## src/rtl/ex_muldiv_sequencer.sv

```systemverilog
// Iterative RV32M multiply/divide unit for the EX stage.
// Shift-add multiply and restoring divide on a shared double-width accumulator; stalls EX while busy.
module ex_muldiv_sequencer #(
    parameter int unsigned DATA_WIDTH = 32,
    parameter int unsigned CNT_WIDTH  = $clog2(DATA_WIDTH) + 1
) (
    input  logic                  i_clock,
    input  logic                  i_reset,
    input  logic                  i_valid,
    input  logic [2:0]            i_op,
    input  logic [DATA_WIDTH-1:0] i_dataA,
    input  logic [DATA_WIDTH-1:0] i_dataB,
    input  logic                  i_ready,
    input  logic                  i_flush,
    output logic                  o_stall,
    output logic                  o_valid,
    output logic [DATA_WIDTH-1:0] o_result
);

    localparam int unsigned W  = DATA_WIDTH;
    localparam int unsigned W2 = 2 * DATA_WIDTH;

    typedef enum logic [1:0] {IDLE, CALC, DONE} state_t;

    state_t               state, state_nxt;
    logic [CNT_WIDTH-1:0] cnt, cnt_nxt;
    logic [2:0]           op_q, op_nxt;
    logic [W-1:0]         a_mag, a_nxt;
    logic [W-1:0]         b_mag, b_nxt;
    logic                 res_neg, neg_nxt;
    logic [W2-1:0]        acc, acc_nxt;
    logic [W-1:0]         result_nxt;
    logic                 valid_nxt;

    // Operand decode for a newly accepted instruction
    logic         a_signed, b_signed, a_neg_in, b_neg_in, sign_in;
    logic         div_zero, div_ovf;
    logic [W-1:0] a_mag_in, b_mag_in, fast_result;

    assign a_signed = (i_op == 3'd1) || (i_op == 3'd2) || (i_op == 3'd4) || (i_op == 3'd6);
    assign b_signed = (i_op == 3'd1) || (i_op == 3'd4) || (i_op == 3'd6);
    assign a_neg_in = a_signed & i_dataA[W-1];
    assign b_neg_in = b_signed & i_dataB[W-1];
    assign a_mag_in = a_neg_in ? W'(-i_dataA) : i_dataA;
    assign b_mag_in = b_neg_in ? W'(-i_dataB) : i_dataB;
    // Remainder sign follows the dividend; unsigned ops never negate
    assign sign_in  = (i_op == 3'd6) ? a_neg_in :
                      ((i_op == 3'd1) || (i_op == 3'd2) || (i_op == 3'd4)) ? (a_neg_in ^ b_neg_in) : 1'b0;

    assign div_zero = i_op[2] && (i_dataB == '0);
    assign div_ovf  = i_op[2] && !i_op[0] && (i_dataA == {1'b1, {(W-1){1'b0}}}) && (i_dataB == '1);
    assign fast_result = div_zero ? (i_op[1] ? i_dataA : '1)
                                  : (i_op[1] ? '0 : i_dataA);

    // One iteration of the active algorithm
    logic [W:0]    mul_sum, div_shift;
    logic          div_ge;
    logic [W-1:0]  div_rem;
    logic [W2-1:0] iter_acc, prod_fix;
    logic [W-1:0]  quot_fix, rem_fix, calc_result;

    assign mul_sum   = {1'b0, acc[W2-1:W]} + (acc[0] ? {1'b0, a_mag} : (W+1)'(0));
    assign div_shift = {acc[W2-1:W], acc[W-1]};
    assign div_ge    = div_shift >= {1'b0, b_mag};
    assign div_rem   = div_ge ? W'(div_shift - {1'b0, b_mag}) : div_shift[W-1:0];
    assign iter_acc  = op_q[2] ? {div_rem, acc[W-2:0], div_ge} : {mul_sum, acc[W-1:1]};

    assign prod_fix    = res_neg ? W2'(-iter_acc) : iter_acc;
    assign quot_fix    = res_neg ? W'(-iter_acc[W-1:0]) : iter_acc[W-1:0];
    assign rem_fix     = res_neg ? W'(-iter_acc[W2-1:W]) : iter_acc[W2-1:W];
    assign calc_result = !op_q[2] ? ((op_q == 3'd0) ? prod_fix[W-1:0] : prod_fix[W2-1:W])
                                  : (op_q[1] ? rem_fix : quot_fix);

    always_ff @(posedge i_clock or posedge i_reset) begin
        if (i_reset) begin
            state    <= IDLE;
            cnt      <= '0;
            op_q     <= '0;
            a_mag    <= '0;
            b_mag    <= '0;
            res_neg  <= 1'b0;
            acc      <= '0;
            o_result <= '0;
            o_valid  <= 1'b0;
        end else begin
            state    <= state_nxt;
            cnt      <= cnt_nxt;
            op_q     <= op_nxt;
            a_mag    <= a_nxt;
            b_mag    <= b_nxt;
            res_neg  <= neg_nxt;
            acc      <= acc_nxt;
            o_result <= result_nxt;
            o_valid  <= valid_nxt;
        end
    end

    always_comb begin
        state_nxt  = state;
        cnt_nxt    = cnt;
        op_nxt     = op_q;
        a_nxt      = a_mag;
        b_nxt      = b_mag;
        neg_nxt    = res_neg;
        acc_nxt    = acc;
        result_nxt = o_result;
        o_stall    = 1'b0;

        case (state)
            IDLE: begin
                o_stall = i_valid;
                if (i_valid) begin
                    op_nxt  = i_op;
                    a_nxt   = a_mag_in;
                    b_nxt   = b_mag_in;
                    neg_nxt = sign_in;
                    cnt_nxt = '0;
                    if (div_zero || div_ovf) begin
                        state_nxt  = DONE;
                        result_nxt = fast_result;
                    end else begin
                        state_nxt = CALC;
                        acc_nxt   = {{W{1'b0}}, (i_op[2] ? a_mag_in : b_mag_in)};
                    end
                end
            end
            CALC: begin
                o_stall = 1'b1;
                acc_nxt = iter_acc;
                cnt_nxt = cnt + CNT_WIDTH'(1);
                if (cnt == CNT_WIDTH'(W - 1)) begin
                    state_nxt  = DONE;
                    result_nxt = calc_result;
                end
            end
            DONE: begin
                if (i_ready) state_nxt = IDLE;
            end
            default: state_nxt = IDLE;
        endcase

        // Flush wins over ready and acceptance; reset forces the stall low immediately
        if (i_flush) begin
            state_nxt  = IDLE;
            result_nxt = o_result;
            o_stall    = 1'b0;
        end
        if (i_reset) o_stall = 1'b0;
        valid_nxt = (state_nxt == DONE);
    end

endmodule

```

## config.mk

```make
export PLATFORM = asap7
export DESIGN_NAME = ex_muldiv_sequencer
export DESIGN_NICKNAME = d
export VERILOG_FILES = /design/src/rtl/ex_muldiv_sequencer.sv
export SDC_FILE = /design/constraint.sdc
export NUM_CORES = 1
export LEC_CHECK = 0
export BUFFER_PORTS_ARGS = -buffer_cell BUFx4_ASAP7_75t_R
export CORE_UTILIZATION = 36
export CORNER = WC
export CTS_CLUSTER_SIZE = 30
export DETAILED_ROUTE_END_ITERATION = 12
export GPL_ROUTABILITY_DRIVEN = 0
export GPL_TIMING_DRIVEN = 0
export HOLD_SLACK_MARGIN = 10.0
export SYNTH_ARGS = -nofsm -noshare
export SYNTH_HDL_FRONTEND = slang
export SYNTH_SLANG_ARGS = --single-unit
```

## constraint.sdc

```tcl
# times in ps, capacitances in fF
create_clock -name i_clock -period 1170 [get_ports i_clock]
set_input_delay 117 -clock i_clock [delete_from_list [all_inputs] [get_ports i_clock]]
set_output_delay 117 -clock i_clock [all_outputs]
set_load 0.5 [all_outputs]
```

Word-level counts from Yosys, hierarchy flattened
Index checks and enable logic that the tools add are counted.
W data, S select, Z words.
{"block": "totals", "out_inout_bits": 34, "input_bits": 72, "regBits": 173, "word_cells": 90}
{"block": "op_classes", "reduce_logical": 19, "eq_ne": 14, "n_addsub": 8, "bitwise_logic": 4, "n_lt_le_gt_ge": 1, "n_mux": 35}
{"operator": "$mux W32", "n": 16}
{"operator": "$mux W64", "n": 4}
{"operator": "$neg A32 Y32", "n": 4}
{"operator": "$pmux W64 S2", "n": 1}
{"operator": "$eq A32 B32 Y1 const B", "n": 2}
{"operator": "$neg A64 Y64", "n": 1}
{"operator": "$pmux W32 S2", "n": 1}
{"operator": "$add A32 B32 Y33", "n": 1}
{"operator": "$ge A33 B32 Y1", "n": 1}
{"operator": "$logic_not A32 Y1", "n": 1}
{"operator": "$sub A32 B32 Y32", "n": 1}
{"operator": "$pmux W6 S2", "n": 1}
{"operator": "$mux W2", "n": 5}
{"operator": "$ne A2 B2 Y1 const B", "n": 4}
{"operator": "$add A6 B1 Y6 const B", "n": 1}
{"operator": "$eq A3 B3 Y1 const B", "n": 2}
{"operator": "$eq A6 B5 Y1 const B", "n": 1}
{"operator": "$logic_or A1 B1 Y1", "n": 6}
{"operator": "$mux W6", "n": 1}
{"operator": "$pmux W2 S3", "n": 1}
{"operator": "$reduce_and A5 Y1", "n": 1}
{"operator": "$eq A2 B2 Y1 const B", "n": 2}
{"operator": "$logic_and A1 B1 Y1", "n": 4}
{"operator": "$mux W1", "n": 4}
{"operator": "13 further kinds", "n": 15}

Depth between registers and ports, before layout
Gate-level depths: netlist (run 1).
{"block": "logic_depth", "ltp_word": 10, "ltp_mapped": 26, "mapped_depth_nobuf": 18}

Worst setup path after synthesis (run 1)
Ideal clock, no wire load.
{"block": "synth_path", "path_type": "register to register", "from": "reg acc[0]", "to": "reg o_result[17]", "period_less_slack_ps": 1302.2, "t_arrival_ps": 1290.2, "setup_time_ps": 12.0, "setup_slack_ps": -132.2, "path_buffers": 7, "required_time_ps": 1158.0, "stages_incl_launch_ff": 26, "cell_sequence": "DFFASRHQNx1 BUFx2 BUFx2 BUFx2 BUFx2 BUFx2 BUFx2 OR2x2 FAx1 INVx1 OA21x2 OR3x1 AO33x2 AND2x2 OA21x2 XNOR2x2 OA211x2 BUFx2 AND4x1 AND5x1 OA211x2 XOR2x2 OA211x2 OR3x1 OA211x2 AO21x1"}
{"block": "synth_via", "elab_chain_cells": 9, "word_cells_on_any_way": 14, "classes_between": "add/sub (4); mux (10)"}
{"element": "from (decl)", "line": "31", "source": "logic [W2-1:0] acc, acc_nxt;"}
{"element": "from (signal assigned)", "line": "92", "source": "acc <= acc_nxt;"}
{"element": "$mux W32", "line": "62", "source": "assign mul_sum = {1'b0, acc[W2-1:W]} + (acc[0] ? {1'b0, a_mag} : (W+1)'(0));"}
{"element": "$add A32 B32 Y33", "line": "62"}
{"element": "$mux W64 (*)", "line": "66", "source": "assign iter_acc = op_q[2] ? {div_rem, acc[W-2:0], div_ge} : {mul_sum, acc[W-1:1]};"}
{"element": "$neg A64 Y64 / $neg A32 Y32 (equally long branches)", "line": "68, 70"}
{"element": "$mux W64 / $mux W32 (equally long branches)", "line": "68, 70"}
{"element": "$mux W32, on equally long branches", "line": "71, 72"}
{"element": "$mux W32 (*)", "line": "71", "source": "assign calc_result = !op_q[2] ? ((op_q == 3'd0) ? prod_fix[W-1:0] : prod_fix[W2-1:W])"}
{"element": "$mux W32 (*)", "line": "131", "source": "if (cnt == CNT_WIDTH'(W - 1)) begin"}
{"element": "$pmux W32 S2 (*)", "line": "109", "source": "case (state)"}
{"element": "to (signal assigned)", "line": "93", "source": "o_result <= result_nxt;"}
{"element": "to (decl)", "line": "17", "source": "output logic [DATA_WIDTH-1:0] o_result"}
Every way passes the cells marked *; elsewhere a longest branch is shown, timed or not. The select of a mux whose other input is x is not followed.
A chain may end at the register's enable or synchronous reset.

Worst setup path after layout (run 1)
{"block": "layout_path", "from": "reg acc[0]", "to": "reg o_result[19]"}
Same word-level chain as after synthesis.

==> results of run 1 <==
[cell families after synthesis]
family / after synthesis / share of synthesized area (%)
adder cells (fa/ha/maj): 63 / 2.65
XOR/XNOR: 266 / 13.5
other: 1 / 0.0138
buffers and inverters: 386 / 7.29
flip-flops: 172 / 20.6
AND/OR/NAND/NOR: 913 / 26.5
AO/OA/AOI/OAI: 812 / 29.5
[cell type report]
cell class,count,area share (%)
multi-input cells,2054,64.2
flip-flops and latches,172,18.2
repair buffers,154,4.49
plain buffers,206,4.44
well taps,273,2.23
inverters,173,2.14
tie cells,172,2.10
clock buffers,18,1.50
clock inverters,14,0.673
[layer usage]
metal,wire length [µm],track usage [%],share of wire (%)
M3,5660,27.7,47
M6,60,0.353,0.50
M4,1830,5.68,15
M5,444,3.56,3.7
M7,9,0.0943,0.075
M2,4030,31.0,33
[flip-flops by register name (all words and copies together) (netlist names)]
name and flops:
a_mag 32, o_result 32, state 1, res_neg 1
o_valid 1, op_q 3, cnt 6, acc 64
b_mag 32
[Yosys cell counts, types with 9 or more instances]
cell                     instances
OR2x2_ASAP7_75t_R               90
AND5x1_ASAP7_75t_R              22
XOR2x2_ASAP7_75t_R              68
AND2x2_ASAP7_75t_R             181
NOR2x1_ASAP7_75t_R              81
NAND2x1_ASAP7_75t_R            170
AOI221x1_ASAP7_75t_R            13
AND3x1_ASAP7_75t_R             118
OA21x2_ASAP7_75t_R             166
BUFx2_ASAP7_75t_R              213
OAI21x1_ASAP7_75t_R             31
NOR3x1_ASAP7_75t_R               9
AO221x1_ASAP7_75t_R             31
OR4x1_ASAP7_75t_R               42
MAJx2_ASAP7_75t_R               61
AO31x2_ASAP7_75t_R              16
AND4x1_ASAP7_75t_R              57
DFFASRHQNx1_ASAP7_75t_R        172
AOI21x1_ASAP7_75t_R             92
OR3x1_ASAP7_75t_R              108
OR5x1_ASAP7_75t_R               28
AO21x1_ASAP7_75t_R             220
AO32x1_ASAP7_75t_R              23
OAI22x1_ASAP7_75t_R             26
AOI211x1_ASAP7_75t_R            12
AO22x1_ASAP7_75t_R              20
INVx1_ASAP7_75t_R              173
XNOR2x2_ASAP7_75t_R            198
OA211x2_ASAP7_75t_R            127
[worst max path at each step]
| stage | start | endpoint | slack, ps | cells past startpoint |
|---|---|---|---|---|
| floorplan | acc[0] | o_result[29] | 3 | 26 |
| global placement | acc[0] | o_result[24] | -179 | 24 |
| detailed placement | acc[0] | o_result[24] | -189 | 24 |
| CTS | acc[0] | o_result[19] | 0.3 | 22 |
| global route | acc[0] | o_result[19] | -13 | 22 |
| finish | acc[0] | o_result[19] | -10 | 22 |
[worst max-delay path, cell delays in order, from the launching register on]
cell and delay (ps):
DFFASRHQNx1_ASAP7_75t_R 101, BUFx6f_ASAP7_75t_R 39, BUFx12f_ASAP7_75t_R 29, BUFx12f_ASAP7_75t_R 27, OR3x1_ASAP7_75t_R 53, FAx1_ASAP7_75t_R 63, INVx1_ASAP7_75t_R 33, OA21x2_ASAP7_75t_R 42
OR3x1_ASAP7_75t_R 50, AO33x2_ASAP7_75t_R 72, AO221x1_ASAP7_75t_R 72, AND2x2_ASAP7_75t_R 45, XNOR2x2_ASAP7_75t_R 43, AOI211x1_ASAP7_75t_R 54, BUFx3_ASAP7_75t_R 50, AND4x2_ASAP7_75t_R 61
AND4x1_ASAP7_75t_R 56, OA21x2_ASAP7_75t_R 38, XOR2x2_ASAP7_75t_R 40, OA211x2_ASAP7_75t_R 48, OR3x1_ASAP7_75t_R 48, OA211x2_ASAP7_75t_R 60, AO21x1_ASAP7_75t_R 35
[what timing repair did]
action | CTS | global route
gates resized for setup | 21 | 16
pin swaps | 16 | 20
setup endpoints to repair | 32 | 60
gates cloned | 1 | 0
hold buffers | 0 | 0
setup buffers | 29 | 15
[through the flow]
stage                     power [mW]  setup WS (ps)  area (µm²)
after floorplan                 1.07           2.99         325
after global placement          1.26           -179         344
after detailed placement        1.26           -189         345
after CTS                       1.45          0.332         356
after global routing            1.51          -13.0         358
final                           1.48          -10.3         358
[report_power, final]
part | switching (mW) | leakage, nW | internal (mW)
Clock | 0.0694 | 145 | 0.0842
Combinational | 0.568 | 3290 | 0.545
Sequential | 0.0304 | 420 | 0.177
==> results.txt, run 1 <==
----------------------------------------------------
[Run status]
  Outcome ... finished, violations left
  Violations in the final reports ... setup timing

[Finish]
  Fraction of the core area covered by cells at the end of the flow ... 41.0%
  ANT cells ... 0
  Area growth from synthesis to final layout ... 12.8%
  Leading cell types in the layout, fill and taps excluded ... BUFx2_ASAP7_75t_R, AO21x1_ASAP7_75t_R, XNOR2x2_ASAP7_75t_R, AND2x2_ASAP7_75t_R
  Most common cell after layout, fill and taps aside ... BUFx2_ASAP7_75t_R
  Sequential cell area ... 65.2 µm²
  Total area of multi-input combinational cells ... 230 µm²
  Number of filler instances in the final layout ... 4486
  Non-filler instance count after layout ... 3236
  Share of post-route cells with drive strength above 1 ... 45.3%
  Layout net count ... 3024

[Flow run]
  Max-cap viol count ... 0

[Global route]
  Pin count of the biggest net entering global routing ... 36
  Final global-route overflow total ... 0
  Global-route wire length before repair ... 16400 µm
  All-Layer GR Usage ... 13.9%
  Vias in the first global route ... 24.4k

[Synth]
  Distinct cell type count of the synthesized netlist ... 40
  Post-synth top area share ... 20.6%
  Synthesized instance count ... 2613
  Mean area per synthesized cell ... 0.121 µm²
  Async set or reset register ratio after synthesis ... 100%
  Top cells by area, synth ... DFFASRHQNx1_ASAP7_75t_R, XNOR2x2_ASAP7_75t_R, AO21x1_ASAP7_75t_R
  Syn Std Cell Area ... 317 µm²
  Count of state elements after synthesis ... 172
  Number of warnings printed during yosys synthesis ... 1
  Top_reg_cell synth ... DFFASRHQNx1_ASAP7_75t_R
  Fraction of the yosys area taken by sequential cells ... 20.6%
  Top cell type by total area after synthesis ... DFFASRHQNx1_ASAP7_75t_R

[Die]
  Total I/O pin count ... 106
  Placeable Area ... 872 µm²
  Chip height ... 31.7 µm
  Die width ... 31.7 µm
  Floorplan die area ... 0.00100 mm²
  Std-Cell Rows ... 109
  Initial cell density of the core ... 36.3%

[Detailed routing]
  Via count ... 29.4k
  Wire per inst ... 3.72 µm
  DRC violations left ... 0
  1st-pass router iterations ... 5
  DRT antenna net count ... 0
  Routed via count divided by cell count ... 9.09
  Initial drt markers ... 801
  Wire length after detailed routing ... 12000 µm

[Pwr]
  Static Leakage ... 3850 nW
  IR drop worst, VDD ... 0.00140 V
  Total power density per cell area ... 4130 mW/mm²

[Clock tree]
  Maximum buffer depth of the clock tree ... 2
  CTS H-tree lvls ... 4
  Clock tree from TritonCTS ... done
  Clock-pin slew on the worst setup and hold paths ... 24 ps
  Clock Sinks ... 172
  Worst-Skew Late Latency ... 124 ps
  Root Buffer Master ... BUFx8_ASAP7_75t_R
  Number of CTS-inserted buffers ... 17

[STA]
  Worst-Margin Slew ... 208 ps
  Minimum setup slack in the final design ... -10.3 ps
  Top achievable clock speed ... 847 MHz
  Final number of max-transition violations ... 0
  Final-report setup violation count ... 2
  Final critical-path share of the clock period ... 101%
  Worst Skew ... 11.4 ps
  Max-slew headroom ... 34.9%
  Final worst hold slack ... 20.2 ps
  Min Clock Period, post-route ... 1180 ps
  TNS Setup ... -17.7 ps
  Hold violation total from the final report ... 0
  Setup repair after global routing missed its margin ... yes

[Place]
  Number of buffers added on ports ... 104
  Half-perimeter wire length after placement ... 9720 µm
  Cell count after placement ... 3166

[Worst hold path]
  Hold path startpoint ... i_flush
  WHS Endpoint ... state[0]
  Worst Hold Class ... in -> reg
  Min-Delay Path Depth ... 2

[Worst setup path]
  Data arrival time of the critical path ... 1291 ps
  Max FO, Critical Path ... 5
  Reg-to-reg setup timing slack ... -10 ps
  Kind of critical path ... reg -> reg
  CP Launch Type ... register
  Req. time, crit path ... 1281 ps
  Terminus of the critical flop-to-flop path ... o_result[19]
  Worst R2R Path Depth ... 22
  RR Startpoint ... acc[0]
  Sort of element at the end of the critical path ... register

----------------------------------------------------
No activity file was read; power rests on OpenSTA's default activity.
==> run 2: changes to the inputs <==
--- a/config.mk
+++ b/config.mk
@@ -6,7 +6,7 @@
 export NUM_CORES = 1
 export LEC_CHECK = 0
 export BUFFER_PORTS_ARGS = -buffer_cell BUFx4_ASAP7_75t_R
-export CORE_UTILIZATION = 36
+export CORE_UTILIZATION = 30
 export CORNER = WC
 export CTS_CLUSTER_SIZE = 30
 export DETAILED_ROUTE_END_ITERATION = 12
==> results.txt, run 2 (same netlist as run 1, synthesis figures left out) <==
----------------------------------------------------
[Detailed routing]
  Wire length after detailed routing ... 12000 µm (about the same)
  Wire per inst ... 3.70 µm (-0.55%)
  1st-pass router iterations ... 4 (-1)
  DRT antenna net count ... 0 (unchanged)
  M3 Wirelength ... 5840 µm (+3.1%)
  Routed via count divided by cell count ... 8.94 (-1.6%)
  Routed length on M4 ... 1680 µm (-8.2%)
  Post-route M2 wirelength ... 4110 µm (+2.1%)
  Initial drt markers ... 684 (-15%)
  DRC violations left ... 0 (unchanged)
  Via count ... 29.1k (-1.1%)

[Finish]
  Most common cell after layout, fill and taps aside ... BUFx2_ASAP7_75t_R
  Layout net count ... 3015 (-0.30%)
  Most flops, register ... acc
  Fraction of the core area covered by cells at the end of the flow ... 34.0% (-7.0 points)
  ANT cells ... 0 (unchanged)
  Share of post-route cells with drive strength above 1 ... 45.3% (-0.065 points)
  Max reg flops ... 64 (unchanged)
  Area growth from synthesis to final layout ... 12.7%
  Leading cell types in the layout, fill and taps excluded ... BUFx2_ASAP7_75t_R, AO21x1_ASAP7_75t_R, XNOR2x2_ASAP7_75t_R, AND2x2_ASAP7_75t_R

[Worst hold path]
  WHS Endpoint ... state[0]
  Worst Hold Class ... in -> reg
  Hold path startpoint ... i_flush
  Min-Delay Path Depth ... 2 (unchanged)

[Worst setup path]
  Max FO, Critical Path ... 4 (-1)
  Cell seen most often among critical-path stages ... OR3x1_ASAP7_75t_R
  Terminus of the critical flop-to-flop path ... o_result[26]
  CP max stage delay ... 115 ps (+13 ps)
  Req. time, crit path ... 1255 ps (-26 ps)
  WP buf/inv ... 4 (-1)
  Data arrival time of the critical path ... 1283 ps (-8 ps)
  CP Launch Type ... register
  Critical path origin ... acc[0]
  Sort of element at the end of the critical path ... register
  RR Startpoint ... acc[0]
  Critical-path top delay cell ... DFFASRHQNx1_ASAP7_75t_R
  Worst R2R Path Depth ... 21 (-4.5%)
  Worst-path cell chain ... BUFx6f > BUFx12f > BUFx12f > OR3x1 > FAx1 > INVx1 > OA21x2 > OR3x1 > AO33x2 > AO221x1 > AND2x2 > XNOR2x2 > AOI211x1 > AND4x1 > AND4x2 > AO21x1 > AND2x2 > XNOR2x2 > OA211x2 > OR3x1 > AOI22x1
  Reg-to-reg setup timing slack ... -28 ps (-17 ps)
  Top Family by Delay on Critical Path ... simple AND/OR/NAND/NOR gates
  Kind of critical path ... reg -> reg

[Pwr]
  Sequential share of power ... 14.2% (about the same)
  Proportion of power drawn by combinational gates ... 75.0% (-0.5 points)
  Fraction of power spent switching nets ... 45.1% (-0.074 points)
  Overall Power ... 1.47 mW (-0.59%)
  Pint ... 803 µW (-0.45%)
  Clk network pwr share ... 10.8% (+0.4 points)
  Total power density per cell area ... 4120 mW/mm² (-0.46%)
  IR drop worst, VDD ... 0.00141 V (+0.42%)
  Static Leakage ... 3840 nW (-0.40%)
  Net load switching power ... 663 µW (-0.75%)

[Clock tree]
  Worst-Skew Late Latency ... 126 ps (+2 ps)
  Maximum buffer depth of the clock tree ... 2 (unchanged)
  Number of CTS-inserted buffers ... 17 (unchanged)
  Clock tree from TritonCTS ... done
  Root Buffer Master ... BUFx8_ASAP7_75t_R
  Clock Sinks ... 172 (unchanged)
  Clock-pin slew on the worst setup and hold paths ... 22 ps (about the same)
  CTS H-tree lvls ... 4 (unchanged)

[STA]
  Final critical-path share of the clock period ... 102% (+1.5 points)
  Setup repair after global routing missed its margin ... yes
  Min Clock Period, post-route ... 1198 ps (+17.5 ps)
  Final worst hold slack ... 19.8 ps (-0.402 ps)
  Worst Skew ... 12.8 ps (+1.36 ps)
  Minimum setup slack in the final design ... -27.8 ps (-17.5 ps)
  Worst-Margin Slew ... 227 ps (+18.5 ps)
  Hold violation total from the final report ... 0 (unchanged)
  Final number of max-transition violations ... 0 (unchanged)
  TNS Setup ... -151 ps (-133 ps)
  Top achievable clock speed ... 835 MHz (-1.5%)
  Final-report setup violation count ... 10 (+8)
  Max-slew headroom ... 29.2% (-5.8 points)

[Global route]
  Vias in the first global route ... 23.6k (-3.5%)
  Final global-route overflow total ... 0 (unchanged)
  Global-route wire length before repair ... 16400 µm (-0.54%)
  All-Layer GR Usage ... 11.7% (-2.2 points)
  Pin count of the biggest net entering global routing ... 38 (+5.6%)

[Run status]
  Violations in the final reports ... setup timing
  Outcome ... finished, violations left

[Die]
  Floorplan die area ... 0.00119 mm² (+19%)
  Chip height ... 34.5 µm (+8.9%)
  Initial cell density of the core ... 30.1% (-6.2 points)
  Total I/O pin count ... 106 (unchanged)
  Placeable Area ... 0.00105 mm² (+21%)
  Die width ... 34.5 µm (+8.9%)
  Std-Cell Rows ... 120 (+10%)

[Place]
  Half-perimeter wire length after placement ... 9650 µm (-0.77%)
  Number of buffers added on ports ... 104 (unchanged)

[Flow run]
  Max-cap viol count ... 0 (unchanged)

----------------------------------------------------
-- run 2: cell count changes in the layout (fill, tap and decap cells not counted), moves of 3 or more --
cell                previous run  this run
BUFx8_ASAP7_75t_R              1         4
BUFx6f_ASAP7_75t_R             7         1
AND4x1_ASAP7_75t_R            54        51
AO21x1_ASAP7_75t_R           219       216
AO21x2_ASAP7_75t_R             1         4
AND4x2_ASAP7_75t_R             3         6
BUFx3_ASAP7_75t_R             14         9
-- run 2: worst reg2reg max path: cells and delay by family, from the launching register on --
kind | cells | stage delay, ps
xor+xnor | 2 | 100
fa+ha+maj | 1 | 62
buf+inv | 4 | 142
compound gates | 7 | 364
flops | 1 | 115
simple gates | 7 | 377
-- run 2: power by group through the flow --
stage          clock, mW  sequential, mW  combinational [mW]
6_report           0.158           0.209                1.10
3_3_place_gp           0           0.212                1.05
2_1_floorplan          0           0.205               0.867
4_1_cts            0.160           0.208                1.07
5_1_grt            0.165           0.211                1.12
3_5_place_dp           0           0.210                1.05
-- run 2: final cells by class --
class / count / area (µm²)
plain buffers: 207 / 15.9
clock buffers: 21 / 6.04
clock inverters: 11 / 1.63
fillers: 5234 / 694
inverters: 173 / 7.63
multi-input cells: 2054 / 230
flip-flops and latches: 172 / 65.2
well taps: 301 / 8.78
tie cells: 172 / 7.52
repair buffers: 144 / 14.9
-- run 2: worst max path at each step --
stage	end	slack, ps	depth (start not counted)
2_1_floorplan	o_result[29]	3	26
3_3_place_gp	o_result[24]	-202	23
3_5_place_dp	o_result[24]	-203	23
4_1_cts	o_result[26]	-2	21
5_1_grt	o_result[26]	-28	21
6_report	o_result[26]	-28	21
-- run 2: what timing repair did --
| item | in CTS | in global routing |
|---|---|---|
| hold buffers | 1 | 0 |
| pin swaps | 23 | 12 |
| hold endpoints to repair | 4 | 0 |
| setup buffers | 28 | 4 |
| gates resized for setup | 21 | 16 |
| cloned | 2 | 0 |
| endpoints found under the setup margin | 42 | 51 |
-- run 2: per-layer routing --
metal / vias up / part of all wire (%) / GRT usage, %
M7: - / 0.075 / 0.0700
M6: 4 / 0.091 / 0.0103
M5: 15 / 3.2 / 2.67
M4: 260 / 14 / 4.58
M3: 2482 / 48 / 23.8
M2: 16600 / 34 / 26.0
M1: 9791 / - / -
-- run 2: metrics by stage --
| stage | setup WS [ps] | std cells | instance area, µm² |
|---|---|---|---|
| 2_1_floorplan | 2.99 | 2784 | 325 |
| 3_3_place_gp | -202 | 3189 | 345 |
| 4_1_cts | -2.35 | 3251 | 356 |
| 3_5_place_dp | -203 | 3194 | 346 |
| 5_1_grt | -28.0 | 3255 | 357 |
| 6_report | -27.8 | 3255 | 357 |
==> run 3: changes to the inputs <==
--- a/config.mk
+++ b/config.mk
@@ -8,7 +8,6 @@
 export BUFFER_PORTS_ARGS = -buffer_cell BUFx4_ASAP7_75t_R
 export CORE_UTILIZATION = 30
 export CORNER = WC
-export CTS_CLUSTER_SIZE = 30
 export DETAILED_ROUTE_END_ITERATION = 12
 export GPL_ROUTABILITY_DRIVEN = 0
 export GPL_TIMING_DRIVEN = 0
==> constraint.sdc (replaced) <==
# times in ps, capacitances in fF
create_clock -name i_clock -period 1170 [get_ports i_clock]
set_input_delay 234 -clock i_clock [delete_from_list [all_inputs] [get_ports i_clock]]
set_output_delay 234 -clock i_clock [all_outputs]
set_load 0.5 [all_outputs]
==> results.txt, run 3 (same netlist as run 1, synthesis figures left out) <==
----------------------------------------------------
[Finish]
  Max reg flops ... 64 (unchanged)
  Area growth from synthesis to final layout ... 13.1%
  Layout net count ... 3034 (+0.63%)
  Share of post-route cells with drive strength above 1 ... 45.5% (+0.26 points)
  Leading cell types in the layout, fill and taps excluded ... BUFx2_ASAP7_75t_R, AO21x1_ASAP7_75t_R, XNOR2x2_ASAP7_75t_R, AND2x2_ASAP7_75t_R
  Most flops, register ... acc
  ANT cells ... 0 (unchanged)
  Most common cell after layout, fill and taps aside ... BUFx2_ASAP7_75t_R
  Number of filler instances in the final layout ... 5210 (-0.46%)

[Global route]
  Vias in the first global route ... 23.4k (-0.71%)
  Final global-route overflow total ... 0 (unchanged)
  Pin count of the biggest net entering global routing ... 37 (-2.6%)
  All-Layer GR Usage ... 11.8% (+0.033 points)
  Global-route wire length before repair ... 16400 µm (about the same)

[Detailed routing]
  Post-route M2 wirelength ... 4160 µm (+1.2%)
  Routed length on M4 ... 1660 µm (-1.2%)
  Initial drt markers ... 826 (+21%)
  Wire length after detailed routing ... 12000 µm (-0.37%)
  DRT antenna net count ... 0 (unchanged)
  DRC violations left ... 0 (unchanged)
  M3 Wirelength ... 5730 µm (-1.8%)
  Wire per inst ... 3.66 µm (-0.91%)
  Via count ... 28.9k (-0.84%)
  1st-pass router iterations ... 7 (+3)
  Routed via count divided by cell count ... 8.82 (-1.4%)

[Clock tree]
  Hold buffer count at CTS ... 0 (-1)
  Maximum buffer depth of the clock tree ... 2 (unchanged)
  CTS H-tree lvls ... 4 (unchanged)
  Root Buffer Master ... BUFx8_ASAP7_75t_R
  Clock tree from TritonCTS ... done
  Worst-Skew Late Latency ... 124 ps (-2 ps)
  Clock-pin slew on the worst setup and hold paths ... 21 ps (about the same)
  Number of CTS-inserted buffers ... 17 (unchanged)
  Clock Sinks ... 172 (unchanged)

[Worst hold path]
  WHS Endpoint ... o_result[2]
  Hold path startpoint ... o_result[2]
  Min-Delay Path Depth ... 1 (-1)
  Worst Hold Class ... reg -> reg

[Worst setup path]
  Kind of critical path ... in -> reg
  Worst-path cell chain ... BUFx4 > OR5x1 > OR5x1 > OR4x1 > OR5x1 > OR3x1 > OR4x1 > OR4x1 > OR3x1 > OR3x1 > OR3x1 > OA21x2 > AO21x2 > AO21x1 > BUFx3 > OR4x1 > OA211x2 > BUFx3
  CP max stage delay ... 85 ps (-29 ps)
  Terminus of the critical flop-to-flop path ... o_result[26]
  Reg-to-reg setup timing slack ... -3 ps (+25 ps)
  Max FO, Critical Path ... 9 (+5)
  Critical-path top delay cell ... OR5x1_ASAP7_75t_R
  RR Startpoint ... acc[0]
  Worst R2R Path Depth ... 21 (unchanged)
  Req. time, crit path ... 1275 ps (+20 ps)
  Data arrival time of the critical path ... 1295 ps (+12 ps)
  Sort of element at the end of the critical path ... register
  CP Launch Type ... input port

[Die]
  Placeable Area ... 0.00105 mm² (unchanged)
  Std-Cell Rows ... 120 (unchanged)
  Chip height ... 34.5 µm (unchanged)
  Die width ... 34.5 µm (unchanged)
  Total I/O pin count ... 106 (unchanged)
  Floorplan die area ... 0.00119 mm² (unchanged)
  Initial cell density of the core ... 30.1% (unchanged)

[Flow run]
  Max-cap viol count ... 0 (unchanged)

[STA]
  Max-slew headroom ... 27.4% (-1.8 points)
  Final worst hold slack ... 82.6 ps (+62.8 ps)
  Hold violation total from the final report ... 0 (unchanged)
  Setup repair after global routing missed its margin ... yes
  Min Clock Period, post-route ... 1189 ps (-8.35 ps)
  TNS Setup ... -32.1 ps (+118 ps)
  Final number of max-transition violations ... 0 (unchanged)
  Final critical-path share of the clock period ... 102% (-0.71 points)
  Final-report setup violation count ... 6 (-4)
  Top achievable clock speed ... 841 MHz (+0.70%)
  Worst-Margin Slew ... 232 ps (+5.67 ps)
  Minimum setup slack in the final design ... -19.4 ps (+8.35 ps)
  Worst Skew ... 11.5 ps (-1.28 ps)

[Run status]
  Violations in the final reports ... setup timing
  Outcome ... finished, violations left

[Pwr]
  Static Leakage ... 3870 nW (+0.78%)
  Overall Power ... 1.46 mW (-0.59%)
  IR drop worst, VDD ... 0.00120 V (-15%)
  Total power density per cell area ... 4080 mW/mm² (-0.93%)

[Place]
  Number of buffers added on ports ... 104 (unchanged)
  Half-perimeter wire length after placement ... 9640 µm (about the same)

----------------------------------------------------
## run 3: worst max-delay path, delay by kind of cell
kind / cells / cell delay, ps
simple gates: 11 / 750
compound gates: 4 / 191
buf+inv: 3 / 112
## run 3: cell type report
cell class / instances / area [µm²] / share of cell area [%]
Tap cell: 301 / 8.78 / 2.45
Buffer: 207 / 16.3 / 4.54
Sequential cell: 172 / 65.2 / 18.2
Clock inverter: 11 / 1.49 / 0.415
Multi-Input combinational cell: 2054 / 229 / 64.0
Timing Repair Buffer: 163 / 16.4 / 4.58
Tie cell: 172 / 7.52 / 2.10
Inverter: 173 / 7.63 / 2.13
Clock buffer: 20 / 5.73 / 1.60
## run 3: power breakdown
group          internal (mW)  total, mW  switching (mW)
Clock                 0.0863      0.151          0.0650
Sequential             0.177      0.209          0.0313
Combinational          0.537       1.10           0.561
## run 3: through the flow
step | instances | utilization [%] | setup slack (ps) | instance area (µm²)
3_5_place_dp | 3194 | 32.9 | -205 | 346
5_1_grt | 3273 | 34.1 | -21.1 | 358
2_1_floorplan | 2784 | - | -35.0 | 325
3_3_place_gp | 3189 | 32.8 | -269 | 345
6_report | 3273 | 34.1 | -19.4 | 358
4_1_cts | 3259 | 33.9 | 2.56 | 357
## run 3: what timing repair did
action                                  4_1_cts  5_1_grt
endpoints found under the setup margin       92       66
pin swaps                                    26       29
hold endpoints to repair                      0        0
resized for setup                            25       17
gates cloned                                  2        0
setup buffers                                37       15
## run 3: worst max-delay path by stage
stage                          start            to  slack (ps)  cells past startpoint
after global placement       i_reset     a_mag[11]        -269                      2
after global routing          acc[0]  o_result[26]         -21                     21
after detailed placement  i_dataA[4]       acc[42]        -205                     16
final                     i_dataA[4]  o_result[29]         -19                     18
after floorplan           i_dataB[0]  o_result[29]         -35                     17
after CTS                 i_dataA[4]  o_result[29]           3                     18
## run 3: routing by layer
layer | vias up | track usage (%) | share of wire, %
M1 | 9828 | - | -
M5 | 8 | 2.80 | 3.6
M3 | 2452 | 23.7 | 48
M6 | 0 | 0 | 0.10
M2 | 16300 | 26.5 | 35
M7 | - | 0 | 0
M4 | 288 | 4.25 | 14
